<file path="src/rtl/butterfly_pair_feeder.sv">
// Ping-pong frame buffer feeding a radix-2 butterfly: frames arrive in natural
// order and leave as operand pairs x[k], x[k+N/2] with valid/ready on both sides.
module butterfly_pair_feeder #(
    parameter int DATA_WIDTH = 16,
    parameter int FFT_SIZE   = 8
) (
    input  logic                  clk,
    input  logic                  rst,
    input  logic                  validIn,
    output logic                  readyOut,
    input  logic [DATA_WIDTH-1:0] dataReIn,
    input  logic [DATA_WIDTH-1:0] dataImIn,
    output logic                  validOut,
    input  logic                  readyIn,
    output logic [DATA_WIDTH-1:0] dataReOut,
    output logic [DATA_WIDTH-1:0] dataImOut,
    output logic                  pairSelOut,
    output logic                  lastOut
);

    localparam int IW = $clog2(FFT_SIZE);
    localparam int SW = 2 * DATA_WIDTH;
    localparam logic [IW-1:0] LAST_IDX = IW'(FFT_SIZE - 1);

    logic [SW-1:0] mem [2][FFT_SIZE];
    logic [1:0]    full;
    logic          wr_bank;
    logic          rd_bank;
    logic [IW-1:0] wr_idx;
    logic [IW-1:0] rd_idx;
    logic [IW-1:0] rd_addr;
    logic          accept;
    logic          wr_done;
    logic          load;
    logic          rd_done;

    assign readyOut = !full[wr_bank] && !rst;
    assign accept   = validIn && readyOut;
    assign wr_done  = accept && (wr_idx == LAST_IDX);
    assign load     = (!validOut || readyIn) && full[rd_bank];
    assign rd_done  = load && (rd_idx == LAST_IDX);

    // Even read indices walk the lower half, odd ones the upper half.
    assign rd_addr = {rd_idx[0], rd_idx[IW-1:1]};

    always_ff @(posedge clk) begin
        if (accept)
            mem[wr_bank][wr_idx] <= {dataReIn, dataImIn};
    end

    always_ff @(posedge clk) begin
        if (rst) begin
            wr_bank <= 1'b0;
            wr_idx  <= '0;
        end else if (accept) begin
            wr_idx <= wr_idx + 1'b1;
            if (wr_done)
                wr_bank <= ~wr_bank;
        end
    end

    always_ff @(posedge clk) begin
        if (rst) begin
            rd_bank <= 1'b0;
            rd_idx  <= '0;
        end else if (load) begin
            rd_idx <= rd_idx + 1'b1;
            if (rd_done)
                rd_bank <= ~rd_bank;
        end
    end

    // Writer and reader always sit on different banks when they complete,
    // so a set and a clear in the same cycle never collide.
    always_ff @(posedge clk) begin
        if (rst) begin
            full <= '0;
        end else begin
            for (int b = 0; b < 2; b++) begin
                if (wr_done && (wr_bank == b[0]))
                    full[b] <= 1'b1;
                else if (rd_done && (rd_bank == b[0]))
                    full[b] <= 1'b0;
            end
        end
    end

    always_ff @(posedge clk) begin
        if (rst) begin
            validOut   <= 1'b0;
            dataReOut  <= '0;
            dataImOut  <= '0;
            pairSelOut <= 1'b0;
            lastOut    <= 1'b0;
        end else if (load) begin
            validOut               <= 1'b1;
            {dataReOut, dataImOut} <= mem[rd_bank][rd_addr];
            pairSelOut             <= rd_idx[0];
            lastOut                <= (rd_idx == LAST_IDX);
        end else if (readyIn) begin
            validOut <= 1'b0;
        end
    end

endmodule

</file>
<file path="config.mk">
export PLATFORM = asap7
export DESIGN_NAME = butterfly_pair_feeder
export DESIGN_NICKNAME = d
export VERILOG_FILES = /design/src/rtl/butterfly_pair_feeder.sv
export SDC_FILE = /design/constraint.sdc
export NUM_CORES = 1
export LEC_CHECK = 0
export BUFFER_PORTS_ARGS = -buffer_cell BUFx3_ASAP7_75t_R
export CORE_MARGIN = 1
export CORE_UTILIZATION = 40
export CORNER = TC
export DETAILED_ROUTE_END_ITERATION = 10
export GPL_TIMING_DRIVEN = 1
export SLEW_MARGIN = 10
export SYNTH_ARGS = -nofsm -noshare
export SYNTH_HDL_FRONTEND = slang
export SYNTH_SLANG_ARGS = --single-unit
</file>
<file path="constraint.sdc">
# times in ps, capacitances in fF
create_clock -name clk -period 435 [get_ports clk]
set_input_delay 65.25 -clock clk [delete_from_list [all_inputs] [get_ports clk]]
set_output_delay 65.25 -clock clk [all_outputs]
set_load 1 [all_outputs]
</file>
<file path="asap7_excerpts/config.mk">
# Some lines of asap7/config.mk
# The design's config.mk overrides what is set with ?=.
export DONT_USE_CELLS          = *x1p*_ASAP7* *xp*_ASAP7*
export DONT_USE_CELLS          += SDF* ICG*
export IO_PLACER_H             ?= M4
export IO_PLACER_V             ?= M5
export MIN_ROUTING_LAYER       ?= M2
export MIN_CLK_ROUTING_LAYER   ?= M4
export MAX_ROUTING_LAYER       ?= M7
</file>
<file path="asap7_excerpts/tech.lef">
# Some lines of asap7/lef/asap7_tech_1x_201209.lef
LAYER M1
  TYPE ROUTING ;
  DIRECTION VERTICAL ;
  PITCH 0.036 ;
  WIDTH 0.018 ;
END M1
LAYER M2
  TYPE ROUTING ;
  DIRECTION HORIZONTAL ;
  WIDTH 0.018 ;
  PITCH 0.045 0.036 ;
END M2
LAYER M3
  TYPE ROUTING ;
  DIRECTION VERTICAL ;
  PITCH 0.036 ;
  WIDTH 0.018 ;
END M3
LAYER M4
  TYPE ROUTING ;
  DIRECTION HORIZONTAL ;
  PITCH 0.048 ;
  WIDTH 0.024 ;
END M4
LAYER M5
  TYPE ROUTING ;
  DIRECTION VERTICAL ;
  PITCH 0.048 ;
  WIDTH 0.024 ;
END M5
LAYER M6
  TYPE ROUTING ;
  DIRECTION HORIZONTAL ;
  PITCH 0.064 ;
  WIDTH 0.032 ;
END M6
LAYER M7
  TYPE ROUTING ;
  DIRECTION VERTICAL ;
  PITCH 0.064 ;
  WIDTH 0.032 ;
  TYPE ROUTING ;
  DIRECTION VERTICAL ;
END M7
# Some lines of asap7/lef/asap7sc7p5t_28_R_1x_220121a.lef
SITE asap7sc7p5t
  CLASS CORE ;
  SIZE 0.054 BY 0.270 ;
END asap7sc7p5t
</file>
<file path="asap7_excerpts/setRC.tcl">
# Some lines of asap7/setRC.tcl
# kohm/um and fF/um, for estimates until the routed wires are extracted.
set_layer_rc -layer M2 -resistance 4.62311E-02 -capacitance 1.84542E-01
set_layer_rc -layer M3 -resistance 3.63251E-02 -capacitance 1.53955E-01
set_layer_rc -layer M4 -resistance 2.03083E-02 -capacitance 1.89434E-01
set_layer_rc -layer M5 -resistance 1.93005E-02 -capacitance 1.71593E-01
set_layer_rc -layer M6 -resistance 1.18619E-02 -capacitance 1.76146E-01
set_layer_rc -layer M7 -resistance 1.25311E-02 -capacitance 1.47030E-01
set_wire_rc -signal -resistance 3.23151E-02 -capacitance 1.73323E-01
set_wire_rc -clock -resistance 5.13971E-02 -capacitance 1.44549E-01
</file>
<file path="asap7_excerpts/cells.lib">
/* An excerpt, not the whole library; the values are those that the flow read. It holds, for a
   selection of cell families, the type with the most instances after synthesis of run 1. Some cells
   of the worst setup path after synthesis of run 1 are included. Delay tables are given for some
   arcs of that path. Where several tables fit an arc's edges, the slowest sets its delay; tables
   that set no delay on this path are left out. The other tables are samples, cut to their first
   index points. All files have the units and conditions of the first. Everything else is left out.
   */
/* asap7/lib/NLDM/asap7sc7p5t_AO_RVT_TT_nldm_211120.lib.gz */
library (asap7sc7p5t_AO_RVT_TT_nldm_211120) {
  delay_model : table_lookup;
  capacitive_load_unit (1,ff);
  leakage_power_unit : "1pW";
  time_unit : "1ps";
  voltage_unit : "1V";
  nom_temperature : 25;
  nom_voltage : 0.7;
  operating_conditions (PVT_0P7V_25C) {
    process : 1;
    temperature : 25;
    voltage : 0.7;
  }
  lu_table_template (delay_template_7x7_x1) {
    variable_1 : input_net_transition;
    variable_2 : total_output_net_capacitance;
  }
  cell (AO21x1_ASAP7_75t_R) {
    area : 0.08748;
    leakage_power () {
      value : 121.333;
    }
    pin (Y) {
      direction : output;
      function : "(A1 * A2) + (B)";
      max_capacitance : 46.08;
    }
    pin (A1) {
      direction : input;
      capacitance : 0.556025;
    }
    pin (A2) {
      direction : input;
      capacitance : 0.57002;
    }
    pin (B) {
      direction : input;
      capacitance : 0.570737;
    }
  }
  cell (AOI21x1_ASAP7_75t_R) {
    area : 0.11664;
    pin (Y) {
      direction : output;
      function : "(!A1 * !B) + (!A2 * !B)";
      max_capacitance : 23.04;
      timing () {
        related_pin : "B";
        timing_sense : negative_unate;
        timing_type : combinational;
        when : "(A1 * !A2)";
        cell_fall (delay_template_7x7_x1) {
          index_1 ("5, 10, 20, 40, 80, 160, 320");
          index_2 ("0.36, 0.72, 1.44, 2.88, 5.76, 11.52, 23.04");
          values ( \
            "5.66255, 6.61559, 8.50153, 12.1318, 19.261, 33.4237, 61.4772", \
            "7.20458, 8.33107, 10.2108, 13.9394, 21.1245, 35.29, 63.1798", \
            "9.29622, 10.8268, 13.32, 17.3159, 24.5138, 38.6495, 66.651", \
            "12.1319, 14.1958, 17.6991, 23.159, 31.7754, 45.9512, 73.7929", \
            "15.9794, 18.7919, 23.5678, 31.1132, 42.687, 60.04, 88.3349", \
            "21.3126, 25.0905, 31.4873, 41.7535, 57.5629, 81.4215, 116.768", \
            "28.3117, 33.3363, 41.7719, 55.6859, 77.2908, 110.072, 158.361" \
          );
        }
      }
    }
    pin (A1) {
      direction : input;
      capacitance : 1.11252;
    }
    pin (A2) {
      direction : input;
      capacitance : 0.963289;
    }
    pin (B) {
      direction : input;
      capacitance : 1.13437;
    }
  }
}
/* asap7/lib/NLDM/asap7sc7p5t_INVBUF_RVT_TT_nldm_220122.lib.gz */
library (asap7sc7p5t_INVBUF_RVT_TT_nldm_211120) {
  lu_table_template (delay_template_7x7_x1) {
    variable_1 : input_net_transition;
    variable_2 : total_output_net_capacitance;
  }
  cell (BUFx12f_ASAP7_75t_R) {
    area : 0.26244;
    pin (Y) {
      direction : output;
      function : "A";
      max_capacitance : 368.64;
      timing () {
        related_pin : "A";
        timing_sense : positive_unate;
        timing_type : combinational;
        cell_fall (delay_template_7x7_x1) {
          index_1 ("5, 10, 20, 40, 80, 160, 320");
          index_2 ("5.76, 11.52, 23.04, 46.08, 92.16, 184.32, 368.64");
          values ( \
            "16.2531, 18.6136, 22.5512, 29.5339, 42.7988, 68.9533, 121.104", \
            "18.1214, 20.4883, 24.4453, 31.4325, 44.7167, 70.8636, 122.995", \
            "21.6225, 23.9807, 27.9103, 34.9016, 48.1752, 74.3416, 126.496", \
            "27.5888, 30.0249, 34.0631, 41.1239, 54.4568, 80.5981, 132.747", \
            "35.7581, 38.3931, 42.6129, 49.87, 63.2443, 89.4197, 141.538", \
            "46.9161, 49.8208, 54.4359, 61.9201, 75.4442, 101.596, 153.748", \
            "62.2664, 65.6266, 70.7808, 78.7848, 92.6449, 118.666, 170.649" \
          );
        }
      }
    }
    pin (A) {
      direction : input;
      capacitance : 2.34288;
    }
  }
}
/* asap7/lib/NLDM/asap7sc7p5t_OA_RVT_TT_nldm_211120.lib.gz */
library (asap7sc7p5t_OA_RVT_TT_nldm_211120) {
  cell (OA21x2_ASAP7_75t_R) {
    area : 0.10206;
    leakage_power () {
      value : 177.822;
    }
    pin (Y) {
      direction : output;
      function : "(A1 * B) + (A2 * B)";
      max_capacitance : 92.16;
    }
    pin (A1) {
      direction : input;
      capacitance : 0.554684;
    }
    pin (A2) {
      direction : input;
      capacitance : 0.584891;
    }
    pin (B) {
      direction : input;
      capacitance : 0.572654;
    }
  }
}
/* asap7/lib/NLDM/asap7sc7p5t_SEQ_RVT_TT_nldm_220123.lib */
library (asap7sc7p5t_SEQ_RVT_TT_nldm_220123) {
  power_lut_template (passive_power_template_7x1) {
    variable_1 : input_transition_time;
  }
  cell (DFFHQNx1_ASAP7_75t_R) {
    area : 0.2916;
    leakage_power () {
      value : 229.737;
    }
    pin (QN) {
      direction : output;
      function : "IQN";
      max_capacitance : 46.08;
    }
    pin (CLK) {
      direction : input;
      capacitance : 0.474736;
      internal_power () {
        when : "(!D * !QN)";
        fall_power (passive_power_template_7x1) {
          index_1 ("5, 10, 20");
          values ( \
            "0.573837, 0.570405, 0.564506" \
          );
        }
      }
    }
    pin (D) {
      direction : input;
      capacitance : 0.558822;
    }
    ff (IQN,IQNN) {
      clocked_on : "CLK";
      next_state : "!D";
    }
  }
}
/* asap7/lib/NLDM/asap7sc7p5t_SIMPLE_RVT_TT_nldm_211120.lib.gz */
library (asap7sc7p5t_SIMPLE_RVT_TT_nldm_211120) {
  lu_table_template (delay_template_7x7_x1) {
    variable_1 : input_net_transition;
    variable_2 : total_output_net_capacitance;
  }
  cell (NAND2x1_ASAP7_75t_R) {
    area : 0.08748;
    leakage_power () {
      value : 91.2355;
    }
    pin (Y) {
      direction : output;
      function : "(!A) + (!B)";
      max_capacitance : 46.08;
    }
    pin (A) {
      direction : input;
      capacitance : 0.990183;
    }
    pin (B) {
      direction : input;
      capacitance : 0.990331;
    }
  }
  cell (OR5x1_ASAP7_75t_R) {
    area : 0.11664;
    pin (Y) {
      direction : output;
      function : "(A) + (B) + (C) + (D) + (E)";
      max_capacitance : 46.08;
      timing () {
        related_pin : "D";
        timing_sense : positive_unate;
        timing_type : combinational;
        cell_fall (delay_template_7x7_x1) {
          index_1 ("5, 10, 20, 40, 80, 160, 320");
          index_2 ("0.72, 1.44, 2.88, 5.76, 11.52, 23.04, 46.08");
          values ( \
            "44.6908, 49.2115, 56.4954, 68.3549, 88.8618, 127.063, 201.907", \
            "45.8259, 50.3696, 57.6235, 69.4994, 90.048, 128.197, 203.048", \
            "47.8468, 52.3726, 59.6515, 71.5095, 92.0576, 130.219, 205.047", \
            "51.3961, 55.9351, 63.1926, 75.0521, 95.6129, 133.757, 208.621", \
            "56.8545, 61.5112, 68.937, 80.9289, 101.544, 139.736, 214.59", \
            "64.6444, 69.4907, 77.1637, 89.4684, 110.467, 149.096, 224.027", \
            "76.0607, 81.3462, 89.5397, 102.439, 123.923, 162.694, 238.036" \
          );
        }
      }
    }
    pin (A) {
      direction : input;
      capacitance : 0.516661;
    }
    pin (B) {
      direction : input;
      capacitance : 0.469667;
    }
    pin (C) {
      direction : input;
      capacitance : 0.468006;
    }
    pin (D) {
      direction : input;
      capacitance : 0.468636;
    }
    pin (E) {
      direction : input;
      capacitance : 0.505944;
    }
  }
}
</file>
### After elaboration in Yosys (flattened, before gate mapping)

Memory sizes are Yosys's and may differ from the RTL's. A register that Yosys moved wholly into a read port is not among the register bits.
Cells that the tools add are included.

* add/sub/neg operators: 2
* magnitude comparators: 5
* eq/ne operators: 2
* mux-type cells: 19
* bitwise gates (word level): 4
* reduce and logical (&&, ||, !) cells: 19

Operators by type and width (number)
* 256-bit 2-to-1 mux: 1
* 32-bit binary-select mux with 3-bit select: 1
* 32-bit demux with 3-bit select: 1
* 32-bit 2-to-1 mux: 3
* 1-bit 2-to-1 mux: 13
* 1-bit logical AND: 10
* 4-bit >= comparator (second input constant): 2
* 3-bit inverter with 4-bit output: 2
* 3-bit by 1-bit adder with 3-bit output (second input constant): 2
* 3-bit == test (second input constant): 2
* 2-bit nonzero test: 3
* 1-bit by 2-bit less-than comparator with 1-bit output (second input constant): 2
* 4-bit by 1-bit less-than comparator with 1-bit output (second input constant): 1
* 2-bit AND reduction: 2
* 1-bit zero test: 3
* 1-bit inverter: 2
* 1-bit logical OR: 1

* bits in registers: 45
* RAM bits: 512
* input bits: 36
* output and inout port bits: 36
* memories: 1

Memories
* mem: words 2, width 256, rd ports 1, clocked after Yosys merged registers in 1, write ports 1, RTL line 25 `logic [SW-1:0] mem [2][FFT_SIZE];`

### Logic depth before layout (Yosys ltp)

Gate-level depths: netlist of run 1.

* word-level depth: 8
* gate-level depth with buffers: 9
* gate-level depth less buffers: 5

### Worst setup path after synthesis of run 1

No wires, ideal clock.

* kind: register to register
* start point: reg wr_bank
* end point: mem mem[0][100] in the netlist's numbering
* library setup time: 18.0 ps
* arrival time: 275.9 ps
* data required time: 417.0 ps
* setup slack: 141.2 ps
* cell stages (with the launch flop): 10
* buffers on the path: 4
* clock period less this slack: 293.8 ps
* path through: DFFHQNx1 > BUFx6f > AND2x4 > AOI21x1 > BUFx6f > OR5x1 > BUFx6f > BUFx12f > NAND2x1 > OA21x2

* longest elaborated chain between the ends: 7

RTL lines
* from (decl): RTL line 27 `logic wr_bank;`
* from (signal assigned): RTL line 58 `wr_bank <= ~wr_bank;`
* 1-bit 2-to-1 mux (not written as such) (2 in a row): RTL line 37 `assign readyOut = !full[wr_bank] && !rst;`
* 1-bit zero test: RTL line 37
* 1-bit logical AND: RTL line 37
* 1-bit logical AND: RTL line 38 `assign accept = validIn && readyOut;`
* 1-bit 2-to-1 mux: RTL line 47 `if (accept)`
* 256-bit 2-to-1 mux (not written as such): RTL line 48 `mem[wr_bank][wr_idx] <= {dataReIn, dataImIn};`
* to (decl): RTL line 25

Several ways; a longest one is shown, not always the timed one. The select of a mux whose other input is x is not followed.

### Worst setup path after layout of run 1

* start point: reg wr_bank
* end point: out readyOut

* longest elaborated chain between the ends: 4

RTL lines
* 1-bit 2-to-1 mux (not written as such) (2 in a row): RTL line 37
* 1-bit zero test: RTL line 37
* 1-bit logical AND: RTL line 37
* to (decl): RTL line 10 `output logic readyOut,`

No other way between the ends. The select of a mux whose other input is x is not followed.

### Use of the excerpt's cells after synthesis of run 1

Cells by type
* DFFHQNx1: number 558, area 162.713 um^2
* NAND2x1: number 553, area 48.376 um^2
* OA21x2: number 547, area 55.827 um^2
* AO21x1: number 253, area 22.132 um^2
* BUFx12f: number 21, area 5.511 um^2
* OR5x1: number 16, area 1.866 um^2
* AOI21x1: number 1, area 0.117 um^2
* other types (22): number 769, area 71.296 um^2
* all cells: number 2718, area 367.839 um^2

### Worst setup path after synthesis of run 1, arc by arc

No wires, ideal clock.

* kind: register to register
* launch clock arrival: 0.0 ps

Arcs
* DFFHQNx1: arc CLK->QN, edge in and out rise->rise, input transition 0.0 ps, fanout 1, load capacitance 1.20 fF, arc delay 48.4 ps, arrival at the output 48.4 ps
* BUFx6f: arc A->Y, edge in and out rise->rise, input transition 22.5 ps, fanout 9, load capacitance 7.70 fF, arc delay 24.2 ps, arrival at the output 72.6 ps
* AND2x4: arc B->Y, edge in and out rise->rise, input transition 15.8 ps, fanout 1, load capacitance 1.13 fF, arc delay 19.9 ps, arrival at the output 92.5 ps
* AOI21x1: arc B->Y, edge in and out rise->fall, input transition 8.3 ps, fanout 10, load capacitance 5.42 fF, arc delay 19.7 ps, arrival at the output 112.1 ps
* BUFx6f: arc A->Y, edge in and out fall->fall, input transition 43.8 ps, fanout 10, load capacitance 5.40 fF, arc delay 30.1 ps, arrival at the output 142.3 ps
* OR5x1: arc D->Y, edge in and out fall->fall, input transition 12.1 ps, fanout 1, load capacitance 1.20 fF, arc delay 49.3 ps, arrival at the output 191.5 ps
* BUFx6f: arc A->Y, edge in and out fall->fall, input transition 19.8 ps, fanout 10, load capacitance 14.00 fF, arc delay 28.6 ps, arrival at the output 220.2 ps
* BUFx12f: arc A->Y, edge in and out fall->fall, input transition 20.6 ps, fanout 10, load capacitance 9.90 fF, arc delay 23.5 ps, arrival at the output 243.7 ps
* NAND2x1: arc B->Y, edge in and out fall->rise, input transition 11.3 ps, fanout 1, load capacitance 0.57 fF, arc delay 10.0 ps, arrival at the output 253.6 ps
* OA21x2: arc B->Y, edge in and out rise->rise, input transition 16.8 ps, fanout 1, load capacitance 0.56 fF, arc delay 22.2 ps, arrival at the output 275.9 ps

* arrival time: 275.9 ps
* data required time: 417.0 ps
* setup slack: 141.2 ps

==> summary.md, run 1 <==
| Metric | Value |
|---|---|
| Vias in the first global route | 20,900 |
| Setup TNS | 0 ps |
| Row count | 112 |
| Final Hold Vio Count | 0 |
| Final wirelength | 7830 µm |
| Crit Path Max Fanout | 19 |
| Clk Latency, worst-skew pair | 106 ps |
| Startpoint types | flop |
| Grt ovf | 0 |
| Critical path required time | 370 ps |
| Layout cell share with drive strength beyond 1 | 0.389 |
| Max-cap violation count | 0 |
| Drt drc | 0 |
| GR Util All Layers | 0.0884 |
| Critical path type | reg2out |
| Drt pass-1 iters | 4 |
| Hold_buf cts | 33 |
| I/O pins | 72 |
| Die H | 32.3 µm |
| Final nets | 2,702 |
| Net count after synthesis | 2,754 |
| WP data arrival | 336 ps |
| Peak Freq | 2.49 GHz |
| Clk sinks | 558 |
| Wire per inst | 2.64 µm |
| Synth area leaders | DFFHQNx1, OA21x2, NAND2x1 |
| Chip width | 32.3 µm |
| Status | complete, no violations |
| CTS tree | built |
| Post-CTS setup buffers | 0 |
| Routed vias | 23,500 |
| Largest net degree at the start of global routing | 117 |
| Leak | 376 nW |
| Clk buf depth | 3 |
| CTS Root Cell | BUFx8 |
| Fin worst setup slack | 33.7 ps |
| Layout Skew | 10.7 ps |
| Worst-path clk slew | 23 ps |
| Synth Instances | 2,718 |
| CTS H-tree lvls | 1 |
| # diodes | 0 |
| Hold Crit Class | in2reg |
| Synth Cell Area | 368 µm² |
| Synth unique cells | 29 |
| Crit path cell chain | INVx2 > AOI21x1 > NOR2x1 > BUFx3 |
| Critical path's largest stage delay | 88 ps |
| Final Max Slew Viols | 0 |
| Synthesized area per cell | 0.135 µm² |
| Worst Tran Pin Value | 213 ps |
| P&R area growth vs syn | 3.69% |
| Fillers | 4,204 |
| Synth Register Bits | 558 |
| Synth area leader | DFFHQNx1 |
| Final period util | 0.922 |
| Period minus WS final | 401 ps |
| Die area | 1040 µm² |
| Slowest-stage cell, CP | DFFHQNx1 |
| Worst Setup End Kind | output port |
| Final setup vio count | 0 |
| Area of the core | 916 µm² |
| Placer Congestion | 0.548 |
| Yosys Warn Count | 1 |
| HPWL after detailed placement | 4620 µm |
| Pwr per Cell Area | 9090 nW/µm² |
| First-iteration detailed-routing DRC count | 446 |
| RSZ-0062 raised after global routing | false |
| IO Port Bufs | 71 |
| Synth top area share | 0.442 |
| Initial core utilization | 0.402 |
| Max VDD drop | 4.15 mV |
| Sequential-to-total area share from yosys stat | 0.442 |
| Dpl ws | 65.4 ps |
| Slew HR | 0.333 |
| Antenna viol nets, final | 0 |
| First-pass GRT wire length | 11,900 µm |
| Number of vias per cell | 7.92 |
| Number of buffers created by CTS | 30 |
| PostCTS Resize Cnt | 0 |
[state kept, by name, indices dropped and copies added (netlist names), named ones only]
| register | count |
|---|---|
| full | 2 |
| wr_bank | 1 |
| pairSelOut | 1 |
| validOut | 1 |
| mem | 512 |
| lastOut | 1 |
| wr_idx | 3 |
| rd_bank | 1 |
| dataReOut | 16 |
| dataImOut | 16 |
| rd_idx | 3 |
[synth_stat cells]
library cell and instances:
AOI211x1 2, OAI21x1 33, NOR2x1 5, OR4x1 2, AND3x1 6, AO21x1 253
XNOR2x2 3, AND2x2 227, AO32x1 32, BUFx6f 9, BUFx3 33, BUFx2 169
OR3x1 11, AO221x1 1, INVx1 80, NAND2x1 553, AOI221x1 1, OR5x1 16
INVx2 1, AOI22x1 92, OR2x2 6, OA211x2 38, AND2x4 1, BUFx4f 15
OA21x2 547, BUFx12f 21, AND4x1 2, DFFHQNx1 558, AOI21x1 1
[cells by family after synthesis]
logic type / share of synthesized area
AO/OA/AOI/OAI: 0.283
XOR/XNOR: 0.00131
buffers and inverters: 0.0743
flip-flops: 0.442
AND/OR/NAND/NOR: 0.199
[worst paths after layout]
kind	startpoint	endpoint	slack, ps	depth (start not counted)
min reg2reg	mem[0][196]	mem[0][196]	65	2
min	dataReIn[8]	mem[0][248]	13	3
max	wr_bank	readyOut	34	4
max reg2reg	wr_bank	mem[0][14]	52	6
[metal layers]
| metal | vias up | track usage | routed length (µm) | share of wire |
|---|---|---|---|---|
| M6 | 0 | 0 | 0 | 0 |
| M4 | 95 | 0.0124 | 555 | 0.071 |
| M1 | 9017 | - | - | - |
| M2 | 13400 | 0.225 | 3390 | 0.43 |
| M7 | - | 0 | 0 | 0 |
| M5 | 2 | 0.0102 | 107 | 0.014 |
| M3 | 997 | 0.181 | 3780 | 0.48 |
[through the flow]
step | util | instance area, µm² | instances | hold WS, ps | total power [mW]
floorplan | - | 368 | 2718 | 62.9 | 2.30
detailed placement | 0.399 | 365 | 2881 | 64.7 | 2.34
CTS | 0.416 | 381 | 2970 | 0.810 | 3.48
global placement | 0.399 | 365 | 2881 | 64.7 | 2.34
global route | 0.416 | 381 | 2971 | 3.74 | 3.55
finish | 0.416 | 381 | 2971 | 13.5 | 3.47
[worst max-delay path, delay by kind of cell, from the launching register on]
kind / cells / cell delay [ps]
simple gates: 1 / 26
buf+inv: 2 / 55
compound gates: 1 / 62
flops: 1 / 88
[where the power goes]
part,internal (mW),switching [mW]
logic,0.333,0.181
registers,1.70,0.0848
clock network,0.630,0.538
[cell usage in the layout (no fill, tap or decap)]
master	synthesis	final
BUFx8	0	3
BUFx6f	9	24
AND2x2	227	227
BUFx24	0	3
OA21x2	547	547
OA211x2	38	38
XNOR2x2	3	3
AOI21x1	1	1
AND4x1	2	2
INVx3	0	3
INVx1	80	79
BUFx4f	15	4
AOI211x1	2	2
OR5x1	16	16
AOI221x1	1	1
INVx4	0	1
AO221x1	1	1
AO21x1	253	253
BUFx16f	0	28
OR4x1	2	2
BUFx10	0	8
AOI22x1	92	92
BUFx3	33	103
AO32x1	32	32
CKINVDCx8	0	1
OAI21x1	33	33
DFFHQNx1	558	555
INVx2	1	1
NAND2x1	553	553
DFFHQNx2	0	2
INVx6	0	1
NOR2x1	5	5
AND3x1	6	6
OR3x1	11	11
BUFx2	169	41
DFFHQNx3	0	1
OR2x2	6	6
AND2x4	1	1
[final cells by class]
cell class	count	area, µm²	share of cell area
tap	281	8.19	0.0215
multi-input combinational	1832	178	0.466
inverter	81	3.60	0.00944
clock buffer	51	13.0	0.0341
timing repair buffer	163	15.4	0.0404
clock inverter	5	0.656	0.00172
sequential	558	163	0.427
(Power assumes the default switching activity.)
==> run 2, diff against run 1 <==
--- a/config.mk
+++ b/config.mk
@@ -13,2 +13,3 @@
 export GPL_TIMING_DRIVEN = 1
+export PLACE_DENSITY = 0.56
 export SLEW_MARGIN = 10
--- a/constraint.sdc
+++ b/constraint.sdc
@@ -4,2 +4,2 @@
 set_output_delay 65.25 -clock clk [all_outputs]
-set_load 1 [all_outputs]
+set_load 10 [all_outputs]
==> run 2 against run 1 <==
Die area unchanged. Maximum frequency up 0.28%. Total power up 0.78%. Combinational power down 0.8%. Wire length up 4.4%. Setup slack better by 1.1 ps. Sequential share of layout area up 0.19 points. Clock power about the same. Register-to-register slack about the same. Sequential cell count unchanged. Design area down 0.45%. Largest cell class unchanged. Largest power group unchanged.
==> summary.md, run 2 (synthesis gave the netlist of run 1 again) <==
| Metric | Value |
|---|---|
| Status | complete, no violations |
| Largest net degree at the start of global routing | 137 (+17%) |
| Final setup vio count | 0 (unchanged) |
| GR Util All Layers | 0.0930 (+0.00456) |
| Routed vias | 23,900 (+1.5%) |
| Most flop-heavy register | mem |
| Clk buf depth | 3 (unchanged) |
| Placed cells | 2,883 (+0.069%) |
| Worst Tran Pin Value | 239 ps (+25.5 ps) |
| Dpl ws | 63.0 ps (-2.39 ps) |
| Final nets | 2,675 (-1.0%) |
| Wire per inst | 2.78 µm (+5.4%) |
| Layout cell share with drive strength beyond 1 | 0.382 (-0.00643) |
| CTS tree | built |
| I/O pins | 72 (unchanged) |
| Final instance area | 380 µm² (-0.45%) |
| Critical path type | reg2out |
| Final period util | 0.920 (-0.00256) |
| Final Max Slew Viols | 0 (unchanged) |
| Biggest regs | mem x512, dataImOut x16, dataReOut x16 |
| HPWL after detailed placement | 4710 µm (+2.0%) |
| RSZ-0062 raised after global routing | false |
| Startpoint types | flop |
| Drt pass-1 iters | 4 (unchanged) |
| Vias in the first global route | 21,300 (+2.0%) |
| Chip width | 32.3 µm (unchanged) |
| Number of buffers created by CTS | 34 (+13%) |
| PostCTS Resize Cnt | 0 (unchanged) |
| Fillers | 4,320 (+2.8%) |
| Area of the core | 916 µm² (unchanged) |
| Worst-path clk slew | 16 ps (-7 ps) |
| Most common cell after layout, fill and taps aside | DFFHQNx1 |
| Final hold slack | 10.2 ps (-3.29 ps) |
| Post-CTS setup buffers | 0 (unchanged) |
| First-iteration detailed-routing DRC count | 355 (-20%) |
| Pwr per Cell Area | 9200 nW/µm² (+1.2%) |
| Row count | 112 (unchanged) |
| Fin worst setup slack | 34.9 ps (+1.12 ps) |
| WP data arrival | 335 ps (about the same) |
| Max-cap violation count | 0 (unchanged) |
| Worst Setup End Kind | output port |
| Peak Freq | 2.50 GHz (+0.28%) |
| Multi-input gate area | 178 µm² (unchanged) |
| Period minus WS final | 400 ps (-1.12 ps) |
| IO Port Bufs | 71 (unchanged) |
| Register area | 163 µm² (unchanged) |
| Number of vias per cell | 8.11 (+2.5%) |
| CTS H-tree lvls | 2 (+1) |
| Layout Skew | 9.45 ps (-1.26 ps) |
| Crit Path Max Fanout | 19 (unchanged) |
| Grt ovf | 0 (unchanged) |
| Most frequent cells in the layout | DFFHQNx1, NAND2x1, OA21x2 |
| Die area | 1040 µm² (unchanged) |
| Drt drc | 0 (unchanged) |
| First-pass GRT wire length | 12,300 µm (+3.7%) |
| Initial core utilization | 0.402 (unchanged) |
| Setup TNS | 0 ps (unchanged) |
| Final Hold Vio Count | 0 (unchanged) |
| # diodes | 0 (unchanged) |
| P&R area growth vs syn | 3.23% |
| Finished Layout Cells | 2,943 (-0.94%) |
| Critical path required time | 370 ps (about the same) |
| Max FFs per register | 512 (unchanged) |
| Max VDD drop | 2.89 mV (-30%) |
| Final wirelength | 8180 µm (+4.4%) |
| Die H | 32.3 µm (unchanged) |
| Clk Latency, worst-skew pair | 93 ps (-13 ps) |
| Clk sinks | 558 (unchanged) |
| Placed cell areas | 366 µm² (about the same) |
| Leak | 375 nW (-0.36%) |
| Slew HR | 0.253 (-0.0798) |
| CTS Root Cell | BUFx8 |
| Antenna viol nets, final | 0 (unchanged) |
| Finished Core Util | 0.415 (-0.00186) |
| Hold Crit Class | in2reg |
| Placer Congestion | 0.538 (-1.8%) |
| Total Power | 3.49 mW (+0.78%) |
run 2: worst max-delay path: stages (launching register included):
cell	delay [ps]
DFFHQNx1	87
INVx2	28
AOI21x1	62
NOR2x1	25
BUFx3	33
run 2: report_power, final:
| part | internal, mW | switching, mW | total (mW) |
|---|---|---|---|
| registers | 1.70 | 0.0861 | 1.79 |
| logic | 0.329 | 0.181 | 0.510 |
| clock network | 0.637 | 0.556 | 1.19 |
| total | 2.67 | 0.823 | 3.49 |
run 2: cell type report:
cell class                 count  area share
multi-input combinational   1832       0.468
clock inverter                 7     0.00269
clock buffer                  52      0.0346
tap                          281      0.0216
sequential                   558       0.429
timing repair buffer         132      0.0348
inverter                      81     0.00948
run 2: worst paths after layout:
check                                   end          from  slack, ps  cells after the start
worst max-delay path               readyOut       wr_bank         35                      4
worst min-delay path            mem[0][253]  dataReIn[13]         10                      2
worst max register to register   mem[1][77]       wr_bank         53                      6
worst min register to register  mem[0][154]   mem[0][154]         65                      2
run 2: timing repair:
action | 4_1_cts | 5_1_grt
hold buffers | 1 | 0
setup endpoints to repair | 0 | 0
endpoints found under the hold margin | 1 | 0
run 2: routing by layer:
metal  vias up  global-route usage  wire length (µm)
M1        8962                   -                 -
M2       13800               0.238              3630
M3        1021               0.186              3870
M4         128              0.0152               541
M5           4              0.0132               138
M6           0                   0                 1
M7           -                   0                 0
==> run 3, diff against run 2 <==
RECOVER_POWER = 100   (was default)
==> run 3 against run 2 <==
Largest power group unchanged. Global-route usage unchanged. Die area unchanged. Critical endpoint unchanged. Wire length is 0.12% higher. Critical path depth unchanged. Clock power barely moved. Total power is essentially flat. Via count about the same. Final cell count is the same. Critical path type unchanged.
==> summary.md, run 3 (synthesis gave the netlist of run 1 again) <==
| Metric | Value |
|---|---|
| Pwr per Cell Area | 9240 nW/µm² (+0.39%) |
| PostCTS Resize Cnt | 0 (unchanged) |
| Vias in the first global route | 21,300 (unchanged) |
| Hold_buf cts | 1 (unchanged) |
| WP data arrival | 341 ps (+7 ps) |
| Drt pass-1 iters | 3 (-1) |
| Number of vias per cell | 8.12 (about the same) |
| Biggest regs | mem x512, dataImOut x16, dataReOut x16 |
| Startpoint types | flop |
| CTS tree | built |
| Layout cell share with drive strength beyond 1 | 0.382 (unchanged) |
| Final instance area | 378 µm² (-0.41%) |
| Finished Core Util | 0.413 (-0.00169) |
| Hold path endpoint | mem[0][228] |
| Launch point of the worst reg-to-reg path | rd_idx[2] |
| Hold Crit Class | in2reg |
| Min-delay src | dataImIn[4] |
| Placer Congestion | 0.538 (unchanged) |
| First-iteration detailed-routing DRC count | 320 (-9.9%) |
| Final wirelength | 8190 µm (+0.12%) |
| RSZ-0062 raised after global routing | false |
| Worst Setup End Kind | output port |
| Placed cells | 2,883 (unchanged) |
| Antenna viol nets, final | 0 (unchanged) |
| Most common cell after layout, fill and taps aside | DFFHQNx1 |
| WL M4 | 531 µm (-1.8%) |
| Drt drc | 0 (unchanged) |
| IO Port Bufs | 71 (unchanged) |
| CTS H-tree lvls | 2 (unchanged) |
| HPWL after detailed placement | 4710 µm (unchanged) |
| Peak Freq | 2.46 GHz (-1.6%) |
| Max VDD drop | 2.89 mV (about the same) |
| Worst Tran Pin Value | 295 ps (+55.9 ps) |
| Layout Skew | 9.80 ps (+0.353 ps) |
| Wire per inst | 2.78 µm (+0.12%) |
| Most frequent cells in the layout | DFFHQNx1, NAND2x1, OA21x2 |
| Die area | 1040 µm² (unchanged) |
| Max FFs per register | 512 (unchanged) |
| Routed vias | 23,900 (+0.080%) |
| Initial core utilization | 0.402 (unchanged) |
| M3 routed WL | 3870 µm (about the same) |
| CTS Root Cell | BUFx8 |
| Worst Reg2Reg Path Length in Cells | 6 (unchanged) |
| Clk sinks | 558 (unchanged) |
| Status | complete, no violations |
| Crit Path Max Fanout | 19 (unchanged) |
| GR Util All Layers | 0.0930 (unchanged) |
| DRT M2 WL | 3650 µm (+0.58%) |
| Final Max Slew Viols | 0 (unchanged) |
| Slew HR | 0.0784 (-0.175) |
| Final nets | 2,675 (unchanged) |
| Clk Latency, worst-skew pair | 93 ps (about the same) |
| Chip width | 32.3 µm (unchanged) |
| Post-CTS setup buffers | 0 (unchanged) |
| Setup TNS | 0 ps (unchanged) |
| Critical path type | reg2out |
| # diodes | 0 (unchanged) |
| Placed cell areas | 366 µm² (unchanged) |
| Crit Reg-Reg Endpoint | dataImOut[3] |
| Clk buf depth | 3 (unchanged) |
| First-pass GRT wire length | 12,300 µm (unchanged) |
| Final setup vio count | 0 (unchanged) |
| Row count | 112 (unchanged) |
| Final Hold Vio Count | 0 (unchanged) |
| Hold path depth | 2 (unchanged) |
| Fillers | 4,344 (+0.56%) |
| Period minus WS final | 407 ps (+6.55 ps) |
| Most flop-heavy register | mem |
| Finished Layout Cells | 2,943 (unchanged) |
| Register area | 163 µm² (unchanged) |
| R2r setup slk | 28 ps (-25 ps) |
| Grt ovf | 0 (unchanged) |
| Die H | 32.3 µm (unchanged) |
| Largest net degree at the start of global routing | 137 (unchanged) |
| Number of buffers created by CTS | 34 (unchanged) |
| Critical path required time | 370 ps (about the same) |
| Final period util | 0.935 (+0.0150) |
| Worst-path clk slew | 18 ps (about the same) |
| I/O pins | 72 (unchanged) |
| Max-cap violation count | 0 (unchanged) |
| Area of the core | 916 µm² (unchanged) |
| Leak | 368 nW (-1.7%) |
| Multi-input gate area | 178 µm² (unchanged) |
| P&R area growth vs syn | 2.81% |
## run 3: changes by cell type in the layout (fill, tap and decap cells not counted)
| cell | delta |
|---|---|
| BUFx3 | -62 |
| BUFx6f | -7 |
| BUFx2 | +70 |
| BUFx10 | -1 |
## run 3: area by class of cell
cell class / instances / share of cell area
clock buffers: 52 / 0.0347
clock inverters: 7 / 0.00270
inverters: 81 / 0.00952
multi-input cells: 1832 / 0.470
flip-flops and latches: 558 / 0.430
well taps: 281 / 0.0217
repair buffers: 132 / 0.0309
## run 3: report_power, final
part           internal (mW)  switching, mW
combinational          0.329          0.181
clock                  0.636          0.557
sequential              1.70         0.0861
## run 3: per-stage QoR
stage / hold WS (ps) / worst slack [ps] / total power [mW]
after floorplan: 62.9 / 141 / 2.30
after global placement: 64.6 / 65.3 / 2.34
after detailed placement: 64.5 / 63.0 / 2.35
after CTS: 2.02 / 34.9 / 3.51
after global routing: 2.69 / 13.8 / 3.58
final: 9.29 / 28.3 / 3.49
## run 3: worst max path at each step
stage,from,endpoint,slack [ps],cells after the start
floorplan,wr_bank,mem[0][100],141,9
finish,wr_bank,readyOut,28,4
global placement,wr_bank,mem[0][225],65,6
detailed placement,wr_bank,mem[1][135],63,6
global route,wr_bank,readyOut,14,4
CTS,wr_bank,readyOut,35,4
## run 3: worst max-delay path, cell delays in order (launching register included)
cell,delay [ps]
DFFHQNx1,87
INVx2,28
AOI21x1,61
NOR2x1,23
BUFx2,40
## run 3: metal layers
metal,global-route usage,part of all wire,up-vias
M7,0,0,-
M6,0,0,0
M5,0.0132,0.017,2
M4,0.0152,0.065,126
M3,0.186,0.47,1015
M2,0.238,0.45,13800
M1,-,-,8962
